--- config.mk ---
export PLATFORM = ihp-sg13g2
export DESIGN_NAME = fb_port_arbiter
export DESIGN_NICKNAME = d
export VERILOG_FILES = /design/src/rtl/fb_port_arbiter.sv
export SDC_FILE = /design/constraint.sdc
export NUM_CORES = 1
export LEC_CHECK = 0
export BUFFER_PORTS_ARGS = -buffer_cell sg13g2_buf_2
export CAP_MARGIN = 0
export CORE_ASPECT_RATIO = 0.6
export CORE_MARGIN = 17
export CORE_UTILIZATION = 39
export CTS_CLUSTER_DIAMETER = 120
export DETAILED_ROUTE_END_ITERATION = 8
export PLACE_DENSITY = 0.82
export SKIP_CTS_REPAIR_TIMING = 1
export SYNTH_ARGS = -nofsm -noshare
export SYNTH_HDL_FRONTEND = slang
export SYNTH_SLANG_ARGS = --single-unit
--- constraint.sdc ---
create_clock -name clk108 -period 1.2 [get_ports clk108]
set_input_delay 0.06 -clock clk108 [delete_from_list [all_inputs] [get_ports clk108]]
set_output_delay 0.06 -clock clk108 [all_outputs]
set_load 0.02 [all_outputs]
--- src/rtl/fb_port_arbiter.sv ---
`default_nettype none
// ============================================================================
//  Module      : fb_port_arbiter
//  Description : Single framebuffer RAM port shared between the display fetch
//                path and the automaton update engine. The RAM is split into
//                two banks. Display and engine reads use the front bank, and
//                engine writes use the back bank. Front and back swap at end
//                of frame, once the engine has finished a generation.
//  Revision    : 1.0 - initial release
// ============================================================================
module fb_port_arbiter #(
    parameter int AW         = 16,
    parameter int DW         = 20,
    parameter int STARVE_MAX = 64
) (
    input  logic          clk108,
    input  logic          reset_n,
    // display fetch path
    input  logic          disp_req,
    input  logic [AW-1:0] disp_addr,
    output logic          disp_valid,
    output logic [DW-1:0] disp_data,
    input  logic          frame_done,
    // automaton engine
    input  logic          eng_req,
    input  logic          eng_we,
    input  logic [AW-1:0] eng_addr,
    input  logic [DW-1:0] eng_wdata,
    output logic          eng_gnt,
    output logic          eng_rvalid,
    output logic [DW-1:0] eng_rdata,
    input  logic          eng_gen_done,
    output logic          eng_hold,
    output logic          eng_starve,
    // RAM port
    output logic [AW:0]   mem_addr,
    output logic          mem_we,
    output logic [DW-1:0] mem_wdata,
    input  logic [DW-1:0] mem_q,
    // bank status
    output logic          front,
    output logic          swap,
    output logic [15:0]   gen_count
);

    // The counter must be able to hold STARVE_MAX itself, because that value
    // is the saturation point and the flag condition.
    localparam int             CW           = $clog2(STARVE_MAX + 1);
    localparam logic [CW-1:0]  c_starve_max = CW'(STARVE_MAX);

    // RUN: engine may be granted. PEND: finished generation waits for the
    // end of frame before the banks are exchanged.
    typedef enum logic [0:0] {
        ST_RUN  = 1'b0,
        ST_PEND = 1'b1
    } state_t;

    state_t          r_state;
    logic            r_front;
    logic            r_swap;
    logic            r_hold;
    logic [15:0]     r_gen_count;
    logic [CW-1:0]   r_starve_cnt;
    logic            r_disp_valid;
    logic            r_eng_rvalid;

    logic            w_eng_gnt;
    logic            w_run;

    assign w_run     = (r_state == ST_RUN);
    // Display has absolute priority; the engine is also locked out while a
    // swap is pending so the back bank stays stable until it becomes front.
    assign w_eng_gnt = !disp_req && eng_req && w_run;

    // Combinational port mux; the bank bit comes from the current front so
    // a granted access always targets the bank valid in its grant cycle.
    always_comb begin
        mem_addr  = {r_front, {AW{1'b0}}};
        mem_we    = 1'b0;
        mem_wdata = eng_wdata;
        if (disp_req) begin
            mem_addr = {r_front, disp_addr};
        end else if (w_eng_gnt) begin
            mem_addr = {(eng_we ? ~r_front : r_front), eng_addr};
            mem_we   = eng_we;
        end
    end

    // Read-return strobes: RAM data arrives one cycle after the address, so
    // the valids are the previous cycle's read grants.
    always_ff @(posedge clk108 or negedge reset_n) begin
        if (!reset_n) begin
            r_disp_valid <= 1'b0;
            r_eng_rvalid <= 1'b0;
        end else begin
            r_disp_valid <= disp_req;
            r_eng_rvalid <= w_eng_gnt && !eng_we;
        end
    end

    // Swap FSM: hold the engine off after a finished generation and flip the
    // banks on the next end of frame (immediately if both arrive together).
    always_ff @(posedge clk108 or negedge reset_n) begin
        if (!reset_n) begin
            r_state     <= ST_RUN;
            r_front     <= 1'b0;
            r_swap      <= 1'b0;
            r_hold      <= 1'b0;
            r_gen_count <= 16'd0;
        end else begin
            r_swap <= 1'b0;
            case (r_state)
                ST_RUN: begin
                    if (eng_gen_done && frame_done) begin
                        r_front     <= ~r_front;
                        r_swap      <= 1'b1;
                        r_gen_count <= r_gen_count + 16'd1;
                    end else if (eng_gen_done) begin
                        r_state <= ST_PEND;
                        r_hold  <= 1'b1;
                    end
                end
                ST_PEND: begin
                    if (frame_done) begin
                        r_state     <= ST_RUN;
                        r_hold      <= 1'b0;
                        r_front     <= ~r_front;
                        r_swap      <= 1'b1;
                        r_gen_count <= r_gen_count + 16'd1;
                    end
                end
                default: begin
                    r_state <= ST_RUN;
                    r_hold  <= 1'b0;
                end
            endcase
        end
    end

    // Starvation monitor: counts consecutive denied requests while the
    // engine is allowed to run, saturating at the flag threshold.
    always_ff @(posedge clk108 or negedge reset_n) begin
        if (!reset_n) begin
            r_starve_cnt <= '0;
        end else if (w_eng_gnt || !w_run) begin
            r_starve_cnt <= '0;
        end else if (eng_req && (r_starve_cnt != c_starve_max)) begin
            r_starve_cnt <= r_starve_cnt + CW'(1);
        end
    end

    assign eng_gnt    = w_eng_gnt;
    assign disp_valid = r_disp_valid;
    assign eng_rvalid = r_eng_rvalid;
    assign disp_data  = mem_q;
    assign eng_rdata  = mem_q;
    assign eng_hold   = r_hold;
    assign eng_starve = (r_starve_cnt == c_starve_max);
    assign front      = r_front;
    assign swap       = r_swap;
    assign gen_count  = r_gen_count;

endmodule
`default_nettype wire

--- ihp-sg13g2_excerpts/config.mk ---
# Excerpt of ihp-sg13g2/config.mk
# A value set with ?= is a default, which the design's own settings replace.
export DONT_USE_CELLS += \
sg13g2_lgcp_1 \
sg13g2_sighold \
sg13g2_slgcp_1 \
sg13g2_dfrbp_2
export CORE_MARGIN ?= 17.5
export PLACE_DENSITY ?= 0.65
export MIN_ROUTING_LAYER    ?= Metal2
export MAX_ROUTING_LAYER    ?= Metal5
--- ihp-sg13g2_excerpts/tech.lef ---
# Excerpt of ihp-sg13g2/lef/sg13g2_tech.lef
LAYER Metal2
  TYPE ROUTING ;
  DIRECTION VERTICAL ;
  PITCH 0.48 ;
  WIDTH 0.20 ;
END Metal2
LAYER Metal3
  TYPE ROUTING ;
  DIRECTION HORIZONTAL ;
  PITCH 0.42 ;
  WIDTH 0.20 ;
END Metal3
LAYER Metal4
  TYPE ROUTING ;
  DIRECTION VERTICAL ;
  PITCH 0.48 ;
  WIDTH 0.20 ;
END Metal4
LAYER Metal5
  TYPE ROUTING ;
  DIRECTION HORIZONTAL ;
  PITCH 0.42 ;
  WIDTH 0.20 ;
END Metal5
# Excerpt of ihp-sg13g2/lef/sg13g2_stdcell.lef
SITE CoreSite
  CLASS CORE ;
  SIZE 0.48 BY 3.78 ;
END CoreSite
--- ihp-sg13g2_excerpts/setRC.tcl ---
# Excerpt of ihp-sg13g2/setRC.tcl
# Resistance in kohm and capacitance in pF, per um of wire. Final timing uses extracted values instead.
set_layer_rc -layer Metal2 -resistance 2.53519E-03 -capacitance 1.69121E-04
set_layer_rc -layer Metal3 -resistance 1.54329E-03 -capacitance 1.82832E-04
set_layer_rc -layer Metal4 -resistance 6.31424E-04 -capacitance 1.66454E-04
set_layer_rc -layer Metal5 -resistance 6.84051E-04 -capacitance 8.57431E-05
set_wire_rc -signal -resistance 2.07259E-03 -capacitance 1.73072E-04
set_wire_rc -clock -resistance 2.48603E-03 -capacitance 1.44812E-04
--- ihp-sg13g2_excerpts/cells.lib ---
/* An excerpt, not the whole library; the values are those that the flow read. Cells: for some kinds
   of gate, the type with the most instances after synthesis of the first run. It also covers part
   of the worst setup path after layout of the first run. Delay tables are given for some arcs of
   that path, cut to the rows and columns near its slews and loads. Of an arc's conditions, only
   those that set its delay on the path are kept. Further tables are examples, with their first few
   index points only. Other cells, attributes and tables are omitted. */
/* ihp-sg13g2/lib/sg13g2_stdcell_typ_1p20V_25C.lib */
library (sg13g2_stdcell_typ_1p20V_25C) {
  delay_model : table_lookup;
  capacitive_load_unit (1,pf);
  leakage_power_unit : "1pW";
  time_unit : "1ns";
  voltage_unit : "1V";
  nom_temperature : 25;
  nom_voltage : 1.2;
  operating_conditions (sg13g2_stdcell_typ_1p20V_25C) {
    process : 1;
    temperature : 25;
    voltage : 1.2;
  }
  lu_table_template (TIMING_DELAY_7x7ds1) {
    variable_1 : input_net_transition;
    variable_2 : total_output_net_capacitance;
  }
  power_lut_template (passive_POWER_7x1ds1) {
    variable_1 : input_transition_time;
  }
  cell (sg13g2_a22oi_1) {
    area : 10.8486;
    cell_leakage_power : 138.865;
    pin (Y) {
      direction : "output";
      function : "!((A1*A2)+(B1*B2))";
    }
    pin (A1) {
      direction : "input";
      capacitance : 0.00310361;
    }
    pin (A2) {
      direction : "input";
      capacitance : 0.00309569;
    }
    pin (B1) {
      direction : "input";
      capacitance : 0.00303787;
    }
    pin (B2) {
      direction : "input";
      capacitance : 0.00301539;
    }
  }
  cell (sg13g2_and2_1) {
    area : 9.072;
    pin (X) {
      direction : "output";
      function : "(A*B)";
      timing () {
        related_pin : "B";
        timing_sense : positive_unate;
        timing_type : combinational;
        cell_rise (TIMING_DELAY_7x7ds1) {
          index_1 ("0.0186, 0.0966");
          index_2 ("0.001, 0.0234");
          values ( \
            "0.0708644, 0.139707", \
            "0.101782, 0.171414" \
          );
        }
      }
    }
    pin (A) {
      direction : "input";
      capacitance : 0.00254256;
    }
    pin (B) {
      direction : "input";
      capacitance : 0.00253612;
    }
  }
  cell (sg13g2_buf_1) {
    area : 7.2576;
    cell_leakage_power : 110.317;
    pin (X) {
      direction : "output";
      function : "A";
      timing () {
        related_pin : "A";
        timing_sense : positive_unate;
        timing_type : combinational;
        cell_rise (TIMING_DELAY_7x7ds1) {
          index_1 ("0.0186, 0.0966, 0.174, 0.3294");
          index_2 ("0.001, 0.0234, 0.039");
          values ( \
            "0.0497009, 0.115315, 0.158891", \
            "0.0829743, 0.149228, 0.192875", \
            "0.103788, 0.170779, 0.214343", \
            "0.132908, 0.202704, 0.246186" \
          );
        }
      }
    }
    pin (A) {
      direction : "input";
      capacitance : 0.00226339;
    }
  }
  cell (sg13g2_buf_2) {
    area : 9.072;
    pin (X) {
      direction : "output";
      function : "A";
      timing () {
        related_pin : "A";
        timing_sense : positive_unate;
        timing_type : combinational;
        cell_rise (TIMING_DELAY_7x7ds1) {
          index_1 ("0.0186, 0.0966, 0.174");
          index_2 ("0.001, 0.0468");
          values ( \
            "0.0560683, 0.126202", \
            "0.0935084, 0.164723", \
            "0.117733, 0.190429" \
          );
        }
        cell_fall (TIMING_DELAY_7x7ds1) {
          index_1 ("0.0186, 0.0966");
          index_2 ("0.001, 0.0468");
          values ( \
            "0.0610477, 0.122568", \
            "0.0973287, 0.160149" \
          );
        }
      }
    }
    pin (A) {
      direction : "input";
      capacitance : 0.00261926;
    }
  }
  cell (sg13g2_dfrbpq_1) {
    area : 48.9888;
    cell_leakage_power : 510.516;
    pin (Q) {
      direction : "output";
      function : "IQ";
      timing () {
        related_pin : "CLK";
        timing_sense : non_unate;
        timing_type : rising_edge;
        cell_fall (TIMING_DELAY_7x7ds1) {
          index_1 ("0.0186, 0.0966");
          index_2 ("0.001, 0.0234");
          values ( \
            "0.154285, 0.209118", \
            "0.191894, 0.246853" \
          );
        }
      }
    }
    pin (CLK) {
      direction : "input";
      capacitance : 0.00276968;
      internal_power () {
        rise_power (passive_POWER_7x1ds1) {
          index_1 ("0.0186, 0.0966");
          values ( \
            "0.0110468, 0.0106605" \
          );
        }
      }
    }
    pin (D) {
      direction : "input";
      capacitance : 0.00141962;
    }
    pin (RESET_B) {
      direction : "input";
      capacitance : 0.00508666;
    }
    ff (IQ,IQN) {
      clear : "RESET_B'";
      clocked_on : "CLK";
      next_state : "D";
    }
  }
  cell (sg13g2_inv_1) {
    area : 5.4432;
    cell_leakage_power : 63.0032;
    pin (Y) {
      direction : "output";
      function : "!(A)";
    }
    pin (A) {
      direction : "input";
      capacitance : 0.00286745;
    }
  }
  cell (sg13g2_nor2_2) {
    area : 10.8864;
    pin (Y) {
      direction : "output";
      function : "!(A+B)";
      timing () {
        related_pin : "B";
        timing_sense : negative_unate;
        timing_type : combinational;
        cell_rise (TIMING_DELAY_7x7ds1) {
          index_1 ("0.0186, 0.0966, 0.174");
          index_2 ("0.0234, 0.039");
          values ( \
            "0.0993172, 0.144975", \
            "0.133242, 0.179925", \
            "0.161613, 0.212425" \
          );
        }
      }
    }
    pin (A) {
      direction : "input";
      capacitance : 0.00580332;
    }
    pin (B) {
      direction : "input";
      capacitance : 0.00560432;
    }
  }
  cell (sg13g2_xor2_1) {
    area : 14.5152;
    pin (X) {
      direction : "output";
      function : "(A^B)";
      timing () {
        related_pin : "B";
        timing_sense : positive_unate;
        timing_type : combinational;
        when : "!A";
        cell_rise (TIMING_DELAY_7x7ds1) {
          index_1 ("0.0186, 0.0966, 0.174");
          index_2 ("0.001, 0.0234");
          values ( \
            "0.0748588, 0.203347", \
            "0.106176, 0.236836", \
            "0.127468, 0.258204" \
          );
        }
      }
    }
    pin (A) {
      direction : "input";
      capacitance : 0.00574527;
    }
    pin (B) {
      direction : "input";
      capacitance : 0.00513561;
    }
  }
}
======== After elaboration in Yosys (flattened, before gate mapping) ========
Cells that the tools add are included.
word-level totals
  register bits ........................... 29
  bits of input ports ..................... 79
  output and inout bits ................... 101
  logic and storage cells ................. 53
cells by class
  $add $sub $neg .......................... 2
  eq/ne operators ......................... 6
  muxes and demuxes ....................... 24
  bitwise logic cells ..................... 2
  reductions and logical operators ........ 11
operator list
  kind                                                   number
  2-to-1 mux 17 bit                                      2
  2-to-1 mux 16 bit                                      2
  one-hot mux 16 bit (2 select lines)                    1
  adder 16 x 1 -> 16 bit, second input constant          1
  2-to-1 mux 7 bit                                       2
  2-to-1 mux 1 bit                                       13
  one-hot mux 1 bit (2 select lines)                     4
  adder 7 x 1 -> 7 bit, second input constant            1
  == test 7 bit, second input constant                   1
  inequality test 7 bit, second input constant           1
  inequality test 2 bit, second input constant           3
  logical AND 1 bit                                      5
  AND reduction 3 bit                                    1
  zero test 1 bit                                        2
  inequality test 2 x 1 -> 1 bit, second input constant  1
  inverter 1 bit                                         2
  AND reduction 2 bit                                    1
  nonzero test 2 bit                                     1
  logical OR 1 bit                                       1

======== Longest topological paths before layout ========
Gate-level depths: netlist of the first run.
  word-level depth ........................ 5
  mapped depth ............................ 6
  mapped depth without buffers ............ 4

======== Worst setup path after synthesis of the first run ========
Ideal clock, no wire load.
  kind .................................... register to register
  start point ............................. reg r_state
  end point ............................... reg r_gen_count[11], in the netlist gen_count[11]
  setup time .............................. 0.125 ns
  data arrival time ....................... 0.962 ns
  required time ........................... 1.075 ns
  setup slack ............................. 0.113 ns
  stages on the path, launching flop included .. 6
  path buffers ............................ 1
  clock period less this slack ............ 1.087 ns
  cell sequence ........................... dfrbpq_1 o21ai_1 buf_4 nor4_2 nand4_1 xnor2_1
on the way
  cells in the longest elaborated chain, start to end .. 3
  elaborated cells on any way between the ends .. 5
  those cells by class .................... 2 x eq/ne; 1 x mux; 1 x bitwise; 1 x reduce/logical
RTL lines
  what                                      RTL line  text
  start: declaration                        58        state_t r_state;
  start signal: assignment                  105       r_state <= ST_RUN;
  start signal: assignment                  119       r_state <= ST_PEND;
  start signal: assignment                  125       r_state <= ST_RUN;
  inverter 1 bit                            n/a
  inequality test 2 x 1 -> 1 bit (no line)  n/a
  AND reduction 2 bit (no line)             n/a
  end signal: assignment                    117       r_gen_count <= r_gen_count + 16'd1;
  end signal: assignment                    129       r_gen_count <= r_gen_count + 16'd1;
  end: declaration                          62        logic [15:0] r_gen_count;
Several ways; a longest one is shown, not always the timed one.
A chain may end at the register's enable or synchronous reset.

======== Worst setup path after layout of the first run ========
  start point ............................. reg r_state
  end point ............................... out mem_addr[16]
on the way
  cells in the longest elaborated chain, start to end .. 4
RTL lines
  what               RTL line  text
  inverter 1 bit     n/a
  logical AND 1 bit  73        assign w_eng_gnt = !disp_req && eng_req && w_run;
  2-to-1 mux 17 bit  83        end else if (w_eng_gnt) begin
  2-to-1 mux 17 bit  81        if (disp_req) begin
  end: declaration   36        output logic [AW:0] mem_addr,
Every way passes these cells.

======== The excerpt's cells in the synthesized netlist of the first run ========
instances and area
  library cell                   number  total area (um^2)
  buf_1                          62      450.0
  dfrbpq_1                       29      1,420.7
  inv_1                          19      103.4
  a22oi_1                        16      173.6
  xor2_1                         9       130.6
  and2_1                         2       18.1
  nor2_2                         1       10.9
  buf_2                          1       9.1
  types not in the excerpt (16)  67      691.3
  total                          206     3,007.7

======== Cell delays on the worst setup path of the routed design of the first run ========
Loads are pin plus wire capacitance. Wire resistance can move a delay away from a plain table lookup.
launch
  kind .................................... register to output
  launch clock arrival .................... 0.2149 ns
arc by arc
  library cell  arc     edges       input wire delay (ns)  input transition (ns)  fanout  load (pF)  cell delay (ns)  arrival at the output (ns)
  dfrbpq_1      CLK->Q  rise->fall  0.0000                 0.0354                 2       0.0073     0.1779           0.3927
  buf_2         A->X    fall->fall  0.0001                 0.0316                 6       0.0336     0.1107           0.5035
  nor2_2        B->Y    fall->rise  0.0006                 0.0634                 6       0.0249     0.1231           0.6272
  buf_1         A->X    rise->rise  0.0002                 0.1218                 1       0.0031     0.0960           0.7234
  and2_1        B->X    rise->rise  0.0000                 0.0268                 2       0.0094     0.1001           0.8235
  xor2_1        B->X    rise->rise  0.0001                 0.0499                 1       0.0032     0.1001           0.9237
  buf_2         A->X    rise->rise  0.0000                 0.0581                 1       0.0260     0.1133           1.0371
end of the path
  data arrival time ....................... 1.0377 ns
  required time ........................... 1.1400 ns
  setup slack ............................. 0.1023 ns

==> results.md, run 1 <==
* TritonCTS clock tree: built
* Portion of the post-synthesis area used by sequential elements at 47.24%
* Well Taps at 0
* Number of synthesized register bits at 29
* Number of stages on the worst setup path at 6
* Wire length on Metal3 at 2800 um
* Highest fanout seen on the critical path at 6
* Number of standard cells in the final layout excluding fillers at 251
* Starting Density at 41.50%
* Number of DRC violations after detailed-routing iteration 0 at 82
* Routed length on Metal4 at 118 um
* Deepest level of the CTS H-tree at 3
* Router iterations before antenna repair at 4
* Width of the chip at 147.4 um
* Period Utilization, post-route at 91.47%
* Die Footprint at 15040 sq um
* Buffer levels on the longest clock path at 2
* Global-route wire length before repair at 10090 um
* Number of stages on the worst hold path at 3
* Io pins at 180
* Total routing resource utilization after global routing at 6.121%
* Required time worst endpoint at 1.14 ns
* Type of the tightest min-delay check: input port to flip-flop
* Commonest non-fill, non-tap cells in the layout: buf_2 (82), dfrbpq_1 (29), inv_1 (22)
* Crit path buffers/inverters at 3
* Insertion delay of the later-clocked pin in the worst-skew pair at 0.22 ns
* Number of buffers added on ports at 79
* Arrival time reported for the critical path endpoint at 1.04 ns
* Main area contributors after synthesis: dfrbpq_1 (47%), buf_1 (15%), xnor2_1 (7.2%)
* Number of buffers added by the clock tree synthesis step at 9
* Sort of element at the start of the critical path: flip-flop
* Total power of the final layout at 2.600 mW
* Share of post-route cells with drive strength above 1 at 38.25%
* Max-fanout violation count at 0
* Outcome: finished, final reports clean
* Number of instances in the synthesized netlist at 206
* Most common cell type on the critical path: buf_2
* Category of the worst setup path capture point: primary output
* Power per unit of standard cell area at 728.8 nW/um^2
* Setup Viol. Count Final at 0
* Avg Inst Size Synth at 14.60 sq um
* Metal2 WL at 3670 um
* Remaining global-route overflow at 0
* Fillers at 434
* Final Hold Fails at 0
* Worst hold margin at 0.04921 ns
* Register clock-pin slew on the reported worst setup and hold paths at 0.04 ns
* Number of antenna cells inserted at 0
* Avg WL per Cell at 26.27 um
* Transition at the pin with the smallest max-transition slack at 0.2846 ns
* Core Region at 7249 sq um
* Worst clock skew at 0.003832 ns
* Vias per inst at 5.633
* Signed area change from the synthesized netlist to the final layout at 18.58%
* DIE HEIGHT at 102.0 um
* Number of warnings issued by yosys at 1
* Placer's final routability congestion estimate at 0.4758
* Pin count of the biggest net entering global routing at 9
* Worst ir drop on vdd at 0.005564 V
* Ordered cell list for the critical path: buf_2 > nor2_2 > buf_1 > and2_1 > xor2_1 > buf_2
* Layout Utilization at 49.21%
* Sum of routed wire length over all layers at 6595 um
* FMAX at 911.0 MHz
* Slew HR at 88.65%
* Number of sinks on the clock net at 29
* Via count at 1414
* Final worst path period need at 1.098 ns
* RSZ-0062 raised after global routing: no
* Number of nets with antenna violations after detailed routing at 0
* DR top layer: Metal5
* Cell count after placement at 232
* Top delay family on crit path: buffers and inverters
* Number of remaining DRC errors at 0
* Cell type with the largest total area after synthesis: dfrbpq_1
* Initial antenna violation count at 0
* Slowest-stage cell, CP: dfrbpq_1
* Net Count, Synth at 285
* Count of pins over their slew limit at 0
* Vias in the first global route at 1499
* Netlist cell types at 24
* Leakage at 248.8 nW
* Kind of critical path: flip-flop to primary output
* Net count, final at 329
* Post-Route Setup TNS at 0 ns
* Cell area after synthesis at 3008 sq um
* Number of cells on the worst reg-to-reg path at 4
* Count of max-cap constraint violations at 0
* Standard-cell row count at 17
* HPWL reported at the end of detailed placement at 5271 um
* Share of Yosys cell area claimed by the top area cell type at 47.24%
* Maximum cell stage delay along the critical path at 0.18 ns
* CTS Root Cell: buf_4
* Most frequent standard cell in the layout excluding fill and tap cells: buf_2
[tightest hold or removal path, stage by stage]
cell and delay (ns):
buf_2 0.07, nor2_1 0.06, nor2_1 0.04
[routing by layer]
| metal | up-vias | global-route usage, % |
|---|---|---|
| Metal4 | 2 | 0.1523 |
| Metal2 | 668 | 15.11 |
| Metal3 | 26 | 9.841 |
| Metal5 | - | 0 |
| Metal1 | 718 | - |
[Yosys cell counts]
cell type and n:
nor3_1 3, nand3_1 7, buf_2 1, xnor2_1 15
buf_1 62, nand2b_1 2, dfrbpq_1 29, nor2_2 1
nand2b_2 1, a22oi_1 16, nor2b_1 1, inv_1 19
nor2_1 12, and2_1 2, xor2_1 9, nor4_1 2
nand2_1 11, nor4_2 1, buf_4 1, nand3b_1 1
o21ai_1 3, and4_1 1, a21oi_1 2, nand4_1 4
[cells by family (layout without fill, tap and decap cells)]
family,Yosys count,count (layout),share of synthesized area (%)
buffers and inverters,83,128,19.18
AND/OR/NAND/NOR,49,49,14.72
flip-flops,29,29,47.24
XOR/XNOR,24,24,11.58
AO/OA/AOI/OAI,21,21,7.279
[path summary, 6_finish.rpt]
path,from,to,slack [ns]
max,r_state$_DFF_PN0_,mem_addr[16],0.10
max reg2reg,r_state$_DFF_PN0_,gen_count[7]$_DFFE_PN0P_,0.14
min,eng_gen_done,r_state$_DFF_PN0_,0.05
min reg2reg,gen_count[15]$_DFFE_PN0P_,gen_count[15]$_DFFE_PN0P_,0.28
min in group asynchronous,reset_n,gen_count[1]$_DFFE_PN0P_,0.09
max in group asynchronous,reset_n,gen_count[14]$_DFFE_PN0P_,0.80
[layout make-up]
| type | instances | area, sq um | share of cell area [%] |
|---|---|---|---|
| clock buffers | 9 | 130.6 | 3.662 |
| clock inverters | 3 | 16.33 | 0.4578 |
| inverters | 19 | 103.4 | 2.899 |
| multi-input cells | 94 | 1011 | 28.33 |
| flip-flops and latches | 29 | 1421 | 39.83 |
| repair buffers | 97 | 885.4 | 24.82 |
[registers in the layout, indices dropped and copies added (netlist names)]
signal / cells
eng_rvalid: 1
eng_hold: 1
r_state: 1
front: 1
swap: 1
gen_count: 16
r_starve_cnt: 7
disp_valid: 1
[where the power goes]
group | internal (mW) | switching, mW | total (mW)
registers | 1.49 | 0.0993 | 1.59
logic | 0.226 | 0.273 | 0.498
clock network | 0.281 | 0.227 | 0.508
total | 2.00 | 0.599 | 2.60
[stage by stage]
step                instance area [sq um]  worst slack (ns)
finish                               3567            0.1023
global placement                     3335            0.1323
global route                         3567           0.01547
detailed placement                   3335           0.06776
floorplan                            3008            0.1130
CTS                                  3482          -0.03150
Power figures use the tool's default switching activity.
==> run 2, diff against run 1 <==
==> constraint.sdc (replaced) <==
create_clock -name clk108 -period 1.1 [get_ports clk108]
set_input_delay 0.055 -clock clk108 [delete_from_list [all_inputs] [get_ports clk108]]
set_output_delay 0.055 -clock clk108 [all_outputs]
set_load 0.02 [all_outputs]
==> run 2 against run 1 <==
Setup slack worse by 0.032 ns; combinational power increased by 13%; total power is 9.8% higher; cell count rose by 0.80%; clock skew about the same; flip-flop and latch count unchanged; core utilization rose by 0.75 points; register-to-register slack got worse by 0.02 ns; critical path depth stayed put; critical endpoint is now mem_addr[14].
==> results.md, run 2 (synthesis results as in run 1) <==
* Outcome: finished, final reports clean
* HPWL reported at the end of detailed placement at 5230 um
* Worst clock skew at 0.004244 ns
* Number of DRC violations after detailed-routing iteration 0 at 101
* Core Region at 7249 sq um
* Pin count of the biggest net entering global routing at 9
* Vias in the first global route at 1493
* Fillers at 419
* Transition at the pin with the smallest max-transition slack at 0.2296 ns
* DIE HEIGHT at 102.0 um
* Number of flip-flops under the largest register name at 16
* Slew HR at 90.84%
* Most frequent standard cell in the layout excluding fill and tap cells: buf_2
* Remaining global-route overflow at 0
* Category of the worst setup path capture point: primary output
* Standard-cell row count at 17
* Type of the tightest min-delay check: input port to flip-flop
* Sum of routed wire length over all layers at 6569 um
* Router iterations before antenna repair at 4
* Final Hold Fails at 0
* Count of pins over their slew limit at 0
* Final worst path period need at 1.029 ns
* Count of max-cap constraint violations at 0
* Max-fanout violation count at 0
* Number of cells on the worst reg-to-reg path at 5
* Insertion delay of the later-clocked pin in the worst-skew pair at 0.21 ns
* FMAX at 971.4 MHz
* Number of buffers added by the clock tree synthesis step at 9
* Worst hold margin at 0.04259 ns
* Layout Utilization at 49.96%
* Number of buffers added on ports at 79
* Initial antenna violation count at 0
* Kind of critical path: flip-flop to primary output
* Die Footprint at 15040 sq um
* Setup Viol. Count Final at 0
* Register clock-pin slew on the reported worst setup and hold paths at 0.04 ns
* Number of antenna cells inserted at 0
* Io pins at 180
* Buffer levels on the longest clock path at 2
* Commonest non-fill, non-tap cells in the layout: buf_2 (80), dfrbpq_1 (25), inv_1 (22)
* Total power of the final layout at 2.855 mW
* Global-route wire length before repair at 10040 um
* Number of remaining DRC errors at 0
* TritonCTS clock tree: built
* Post-Route Setup TNS at 0 ns
* Starting Density at 41.50%
* Highest fanout seen on the critical path at 8
* Vias per inst at 5.605
* Well Taps at 0
* Number of sinks on the clock net at 29
* Total routing resource utilization after global routing at 5.961%
* Avg WL per Cell at 25.96 um
* Deepest level of the CTS H-tree at 3
* Placer's final routability congestion estimate at 0.4758
* Required time worst endpoint at 1.04 ns
* Share of post-route cells with drive strength above 1 at 39.53%
* Number of nets with antenna violations after detailed routing at 0
* Worst ir drop on vdd at 0.01098 V
* Sort of element at the start of the critical path: flip-flop
* Net count, final at 331
* CTS Root Cell: buf_4
* Width of the chip at 147.4 um
* Via count at 1418
* Arrival time reported for the critical path endpoint at 0.97 ns
* Number of stages on the worst hold path at 3
* Leakage at 250.6 nW
* Power per unit of standard cell area at 788.4 nW/um^2
* Period Utilization, post-route at 93.58%
* Signed area change from the synthesized netlist to the final layout at 20.39%
-- run 2: cell count changes in the layout (fill, tap and decap cells not counted), sizes merged --
| cell | change |
|---|---|
| buf | +1 |
| dlygate4sd3 | +1 |
-- run 2: per-stage QoR --
stage | setup slack (ns) | cells | instance area (sq um)
2_1_floorplan | 0.01305 | 206 | 3008
3_3_place_gp | 0.07664 | 234 | 3348
3_5_place_dp | 0.03138 | 234 | 3348
4_1_cts | -0.06549 | 246 | 3495
5_1_grt | -0.002697 | 253 | 3622
6_report | 0.07058 | 253 | 3622
-- run 2: final timing paths --
path / from / end / slack (ns)
worst max-delay path: r_state$_DFF_PN0_ / mem_addr[14] / 0.07
worst min-delay path: eng_gen_done / r_state$_DFF_PN0_ / 0.04
worst max register to register: gen_count[2]$_DFFE_PN0P_ / gen_count[11]$_DFFE_PN0P_ / 0.12
worst min register to register: gen_count[15]$_DFFE_PN0P_ / gen_count[15]$_DFFE_PN0P_ / 0.28
max in group asynchronous: reset_n / gen_count[14]$_DFFE_PN0P_ / 0.73
min in group asynchronous: reset_n / gen_count[5]$_DFFE_PN0P_ / 0.07
-- run 2: power breakdown --
group	internal (mW)	total [mW]	switching, mW
Sequential	1.64	1.74	0.100
Combinational	0.257	0.563	0.306
Clock	0.306	0.552	0.245
-- run 2: final cells by class --
cell class / count / area (sq um) / share of cell area [%]
flip-flops and latches: 29 / 1428 / 39.43
clock buffers: 9 / 130.6 / 3.607
repair buffers: 99 / 921.7 / 25.45
inverters: 19 / 103.4 / 2.856
clock inverters: 3 / 16.33 / 0.4509
multi-input cells: 94 / 1022 / 28.21
-- run 2: routing by layer --
metal	global-route usage, %	routed length [um]	up-vias
Metal1	-	-	724
Metal2	14.26	3654	670
Metal3	9.935	2838	22
Metal4	0.1523	72	2
Metal5	0	5	-
-- run 2: critical path, cell delays in order, from the launching register on --
cell and delay (ns):
dfrbpq_1 0.18, buf_4 0.09, nor2_2 0.11, buf_2 0.15, a22oi_1 0.08, inv_1 0.04, buf_2 0.10
==> run 3, diff against run 2 <==
--- a/config.mk
+++ b/config.mk
@@ -9,10 +9,10 @@
 export CAP_MARGIN = 0
 export CORE_ASPECT_RATIO = 0.6
 export CORE_MARGIN = 17
-export CORE_UTILIZATION = 39
+export CORE_UTILIZATION = 42
 export CTS_CLUSTER_DIAMETER = 120
 export DETAILED_ROUTE_END_ITERATION = 8
-export PLACE_DENSITY = 0.82
+export PLACE_DENSITY = 0.88
 export SKIP_CTS_REPAIR_TIMING = 1
 export SYNTH_ARGS = -nofsm -noshare
 export SYNTH_HDL_FRONTEND = slang
==> constraint.sdc (replaced) <==
create_clock -name clk108 -period 1.3 [get_ports clk108]
set_input_delay 0.065 -clock clk108 [delete_from_list [all_inputs] [get_ports clk108]]
set_output_delay 0.065 -clock clk108 [all_outputs]
set_load 0.02 [all_outputs]
==> run 3 against run 2 <==
Clock skew decreased by 0.0013 ns; global-route usage rose by 0.36 points; sequential share of layout area is 0.85 points higher; wire length shrank 1.0%.
==> results.md, run 3 (synthesis results as in run 1) <==
* Worst ir drop on vdd at 0.009943 V
* Top delay family on crit path: buffers and inverters
* Number of remaining DRC errors at 0
* Category of the worst setup path capture point: flip-flop
* Number of sinks on the clock net at 29
* Part of the total power dissipated in sequential elements at 61.8%
* Number of flip-flops under the largest register name at 16
* Net count, final at 324
* Final Hold Fails at 0
* Well Taps at 0
* Ordered cell list for the critical path: dlygate4sd3_1 > buf_2 > o21ai_1 > buf_1 > nor3_1 > nor2b_1 > xor2_1
* Commonest non-fill, non-tap cells in the layout: buf_2 (79), dfrbpq_1 (29), inv_1 (22)
* Required time worst endpoint at 1.39 ns
* Vias per inst at 5.646
* Share of post-route cells with drive strength above 1 at 37.40%
* Worst flop-to-flop path endpoint: gen_count[7]$_DFFE_PN0P_
* Sort of element at the start of the critical path: input port
* Setup WS pre-CTS at 0.1117 ns
* Transition at the pin with the smallest max-transition slack at 0.2718 ns
* Number of stages on the worst hold path at 3
* Number of cells on the worst reg-to-reg path at 5
* Slowest-stage cell, CP: dlygate4sd3_1
* Remaining global-route overflow at 0
* Layout Utilization at 53.52%
* Power per unit of standard cell area at 675.3 nW/um^2
* End of the worst hold path: r_state$_DFF_PN0_
* Total non-filler cell area in the finished layout at 3527 sq um
* Fillers at 385
* Deepest level of the CTS H-tree at 3
* Starting Density at 45.65%
* Leakage at 210.6 nW
* Metal2 WL at 3827 um
* Final worst path period need at 1.217 ns
* Switching Share at 22.73%
* Outcome: finished, final reports clean
* Highest fanout seen on the critical path at 6
* FF-to-FF Start: r_state$_DFF_PN0_
* Count of pins over their slew limit at 0
* Signed area change from the synthesized netlist to the final layout at 17.25%
* Max-fanout violation count at 0
* Number of DRC violations after detailed-routing iteration 0 at 56
* Arrival time reported for the critical path endpoint at 1.30 ns
* Worst clock skew at 0.002923 ns
* Maximum cell stage delay along the critical path at 0.35 ns
* Kind of critical path: input port to flip-flop
* Core Region at 6590 sq um
* Period Utilization, post-route at 93.59%
* Wire length on Metal3 at 2602 um
* Die Footprint at 14260 sq um
* Post-Route Setup TNS at 0 ns
* Buffer levels on the longest clock path at 2
* Area taken by multi-input logic gates at 1011 sq um
* Standard-cell row count at 16
* Slew HR at 89.16%
* Number of antenna cells inserted at 0
* Global-route wire length before repair at 9820 um
* DIE HEIGHT at 99.56 um
* Most frequent standard cell in the layout excluding fill and tap cells: buf_2
* Cell Int Power at 1.840 mW
* Number of buffers added on ports at 79
* Count of max-cap constraint violations at 0
* Setup slack on the worst flop-to-flop path at 0.17 ns
* Register clock-pin slew on the reported worst setup and hold paths at 0.04 ns
* Setup Viol. Count Final at 0
* Number of nets with antenna violations after detailed routing at 0
* Hold path startpoint: eng_gen_done
* Router iterations before antenna repair at 4
* Pin count of the biggest net entering global routing at 9
* Crit path buffers/inverters at 3
* Comb power frac at 18.9%
* Reg area at 1421 sq um
* Io pins at 180
* Placed Instance Area at 3324 sq um
* Vias in the first global route at 1441
* Total power of the final layout at 2.382 mW
* Post-route setup slack at 0.08330 ns
* Width of the chip at 143.3 um
* Placer's final routability congestion estimate at 0.4674
* Type of the tightest min-delay check: input port to flip-flop
* FMAX at 821.9 MHz
* Routed length on Metal4 at 66 um
* Total routing resource utilization after global routing at 6.323%
* Sum of routed wire length over all layers at 6501 um
* TritonCTS clock tree: built
* Avg WL per Cell at 26.43 um
* Number of buffers added by the clock tree synthesis step at 9
* Portion of total power attributed to the clock network at 19.3%
* CTS Root Cell: buf_4
* Initial antenna violation count at 0
* Insertion delay of the later-clocked pin in the worst-skew pair at 0.21 ns
* HPWL reported at the end of detailed placement at 5386 um
* RSZ-0062 raised after global routing: no
* Via count at 1389
* Psw at 0.5415 mW
==> run 3: cell types whose count changed in the layout (fill, tap and decap cells not counted), sizes merged <==
| cell | change |
|---|---|
| buf | -6 |
| dlygate4sd3 | -1 |
==> run 3: area by class of cell <==
| cell class | instances | area share (%) |
|---|---|---|
| flip-flops and latches | 29 | 40.28 |
| multi-input cells | 94 | 28.65 |
| repair buffers | 92 | 23.97 |
| clock buffers | 9 | 3.704 |
| inverters | 19 | 2.932 |
| clock inverters | 3 | 0.4630 |
==> run 3: metrics by stage <==
| stage | hold WS, ns | instances |
|---|---|---|
| after global placement | 0.1301 | 231 |
| after detailed placement | 0.1301 | 231 |
| after CTS | -0.01999 | 243 |
| final | 0.05560 | 246 |
| after global routing | 0.03733 | 246 |
| after floorplan | 0.09723 | 206 |
==> run 3: worst max path at each step <==
stage,startpoint,slack (ns),cells after the start,to
after floorplan,r_state$_DFF_PN0_,0.21,5,gen_count[11]$_DFFE_PN0P_
after global placement,gen_count[0]$_DFFE_PN0P_,0.18,4,gen_count[15]$_DFFE_PN0P_
after detailed placement,gen_count[0]$_DFFE_PN0P_,0.11,4,gen_count[15]$_DFFE_PN0P_
after CTS,r_state$_DFF_PN0_,0.08,6,mem_addr[7]
after global routing,r_state$_DFF_PN0_,0.009,6,mem_addr[7]
final,frame_done,0.08,7,gen_count[7]$_DFFE_PN0P_
==> run 3: worst reg2reg max path, delay by kind of cell (launching register included) <==
family | cells | stage delay (ns)
AO/OA/AOI/OAI | 1 | 0.11
AND/OR/NAND/NOR | 2 | 0.45
flip-flops | 1 | 0.19
XOR/XNOR | 1 | 0.11
buffers and inverters | 1 | 0.16
==> run 3: metal layers <==
layer	up-vias	part of all wire, %	track usage [%]
Metal1	714	-	-
Metal3	23	40	9.841
Metal4	2	1.0	0.06709
Metal5	-	0.077	0
Metal2	650	59	16.20
==> run 3: power by group through the flow <==
stage | Combinational, mW | Sequential (mW) | Clock (mW)
floorplan | 0.257 | 1.54 | 0
global placement | 0.450 | 1.47 | 0
finish | 0.451 | 1.47 | 0.460
CTS | 0.456 | 1.47 | 0.481
global route | 0.493 | 1.49 | 0.514
detailed placement | 0.454 | 1.48 | 0
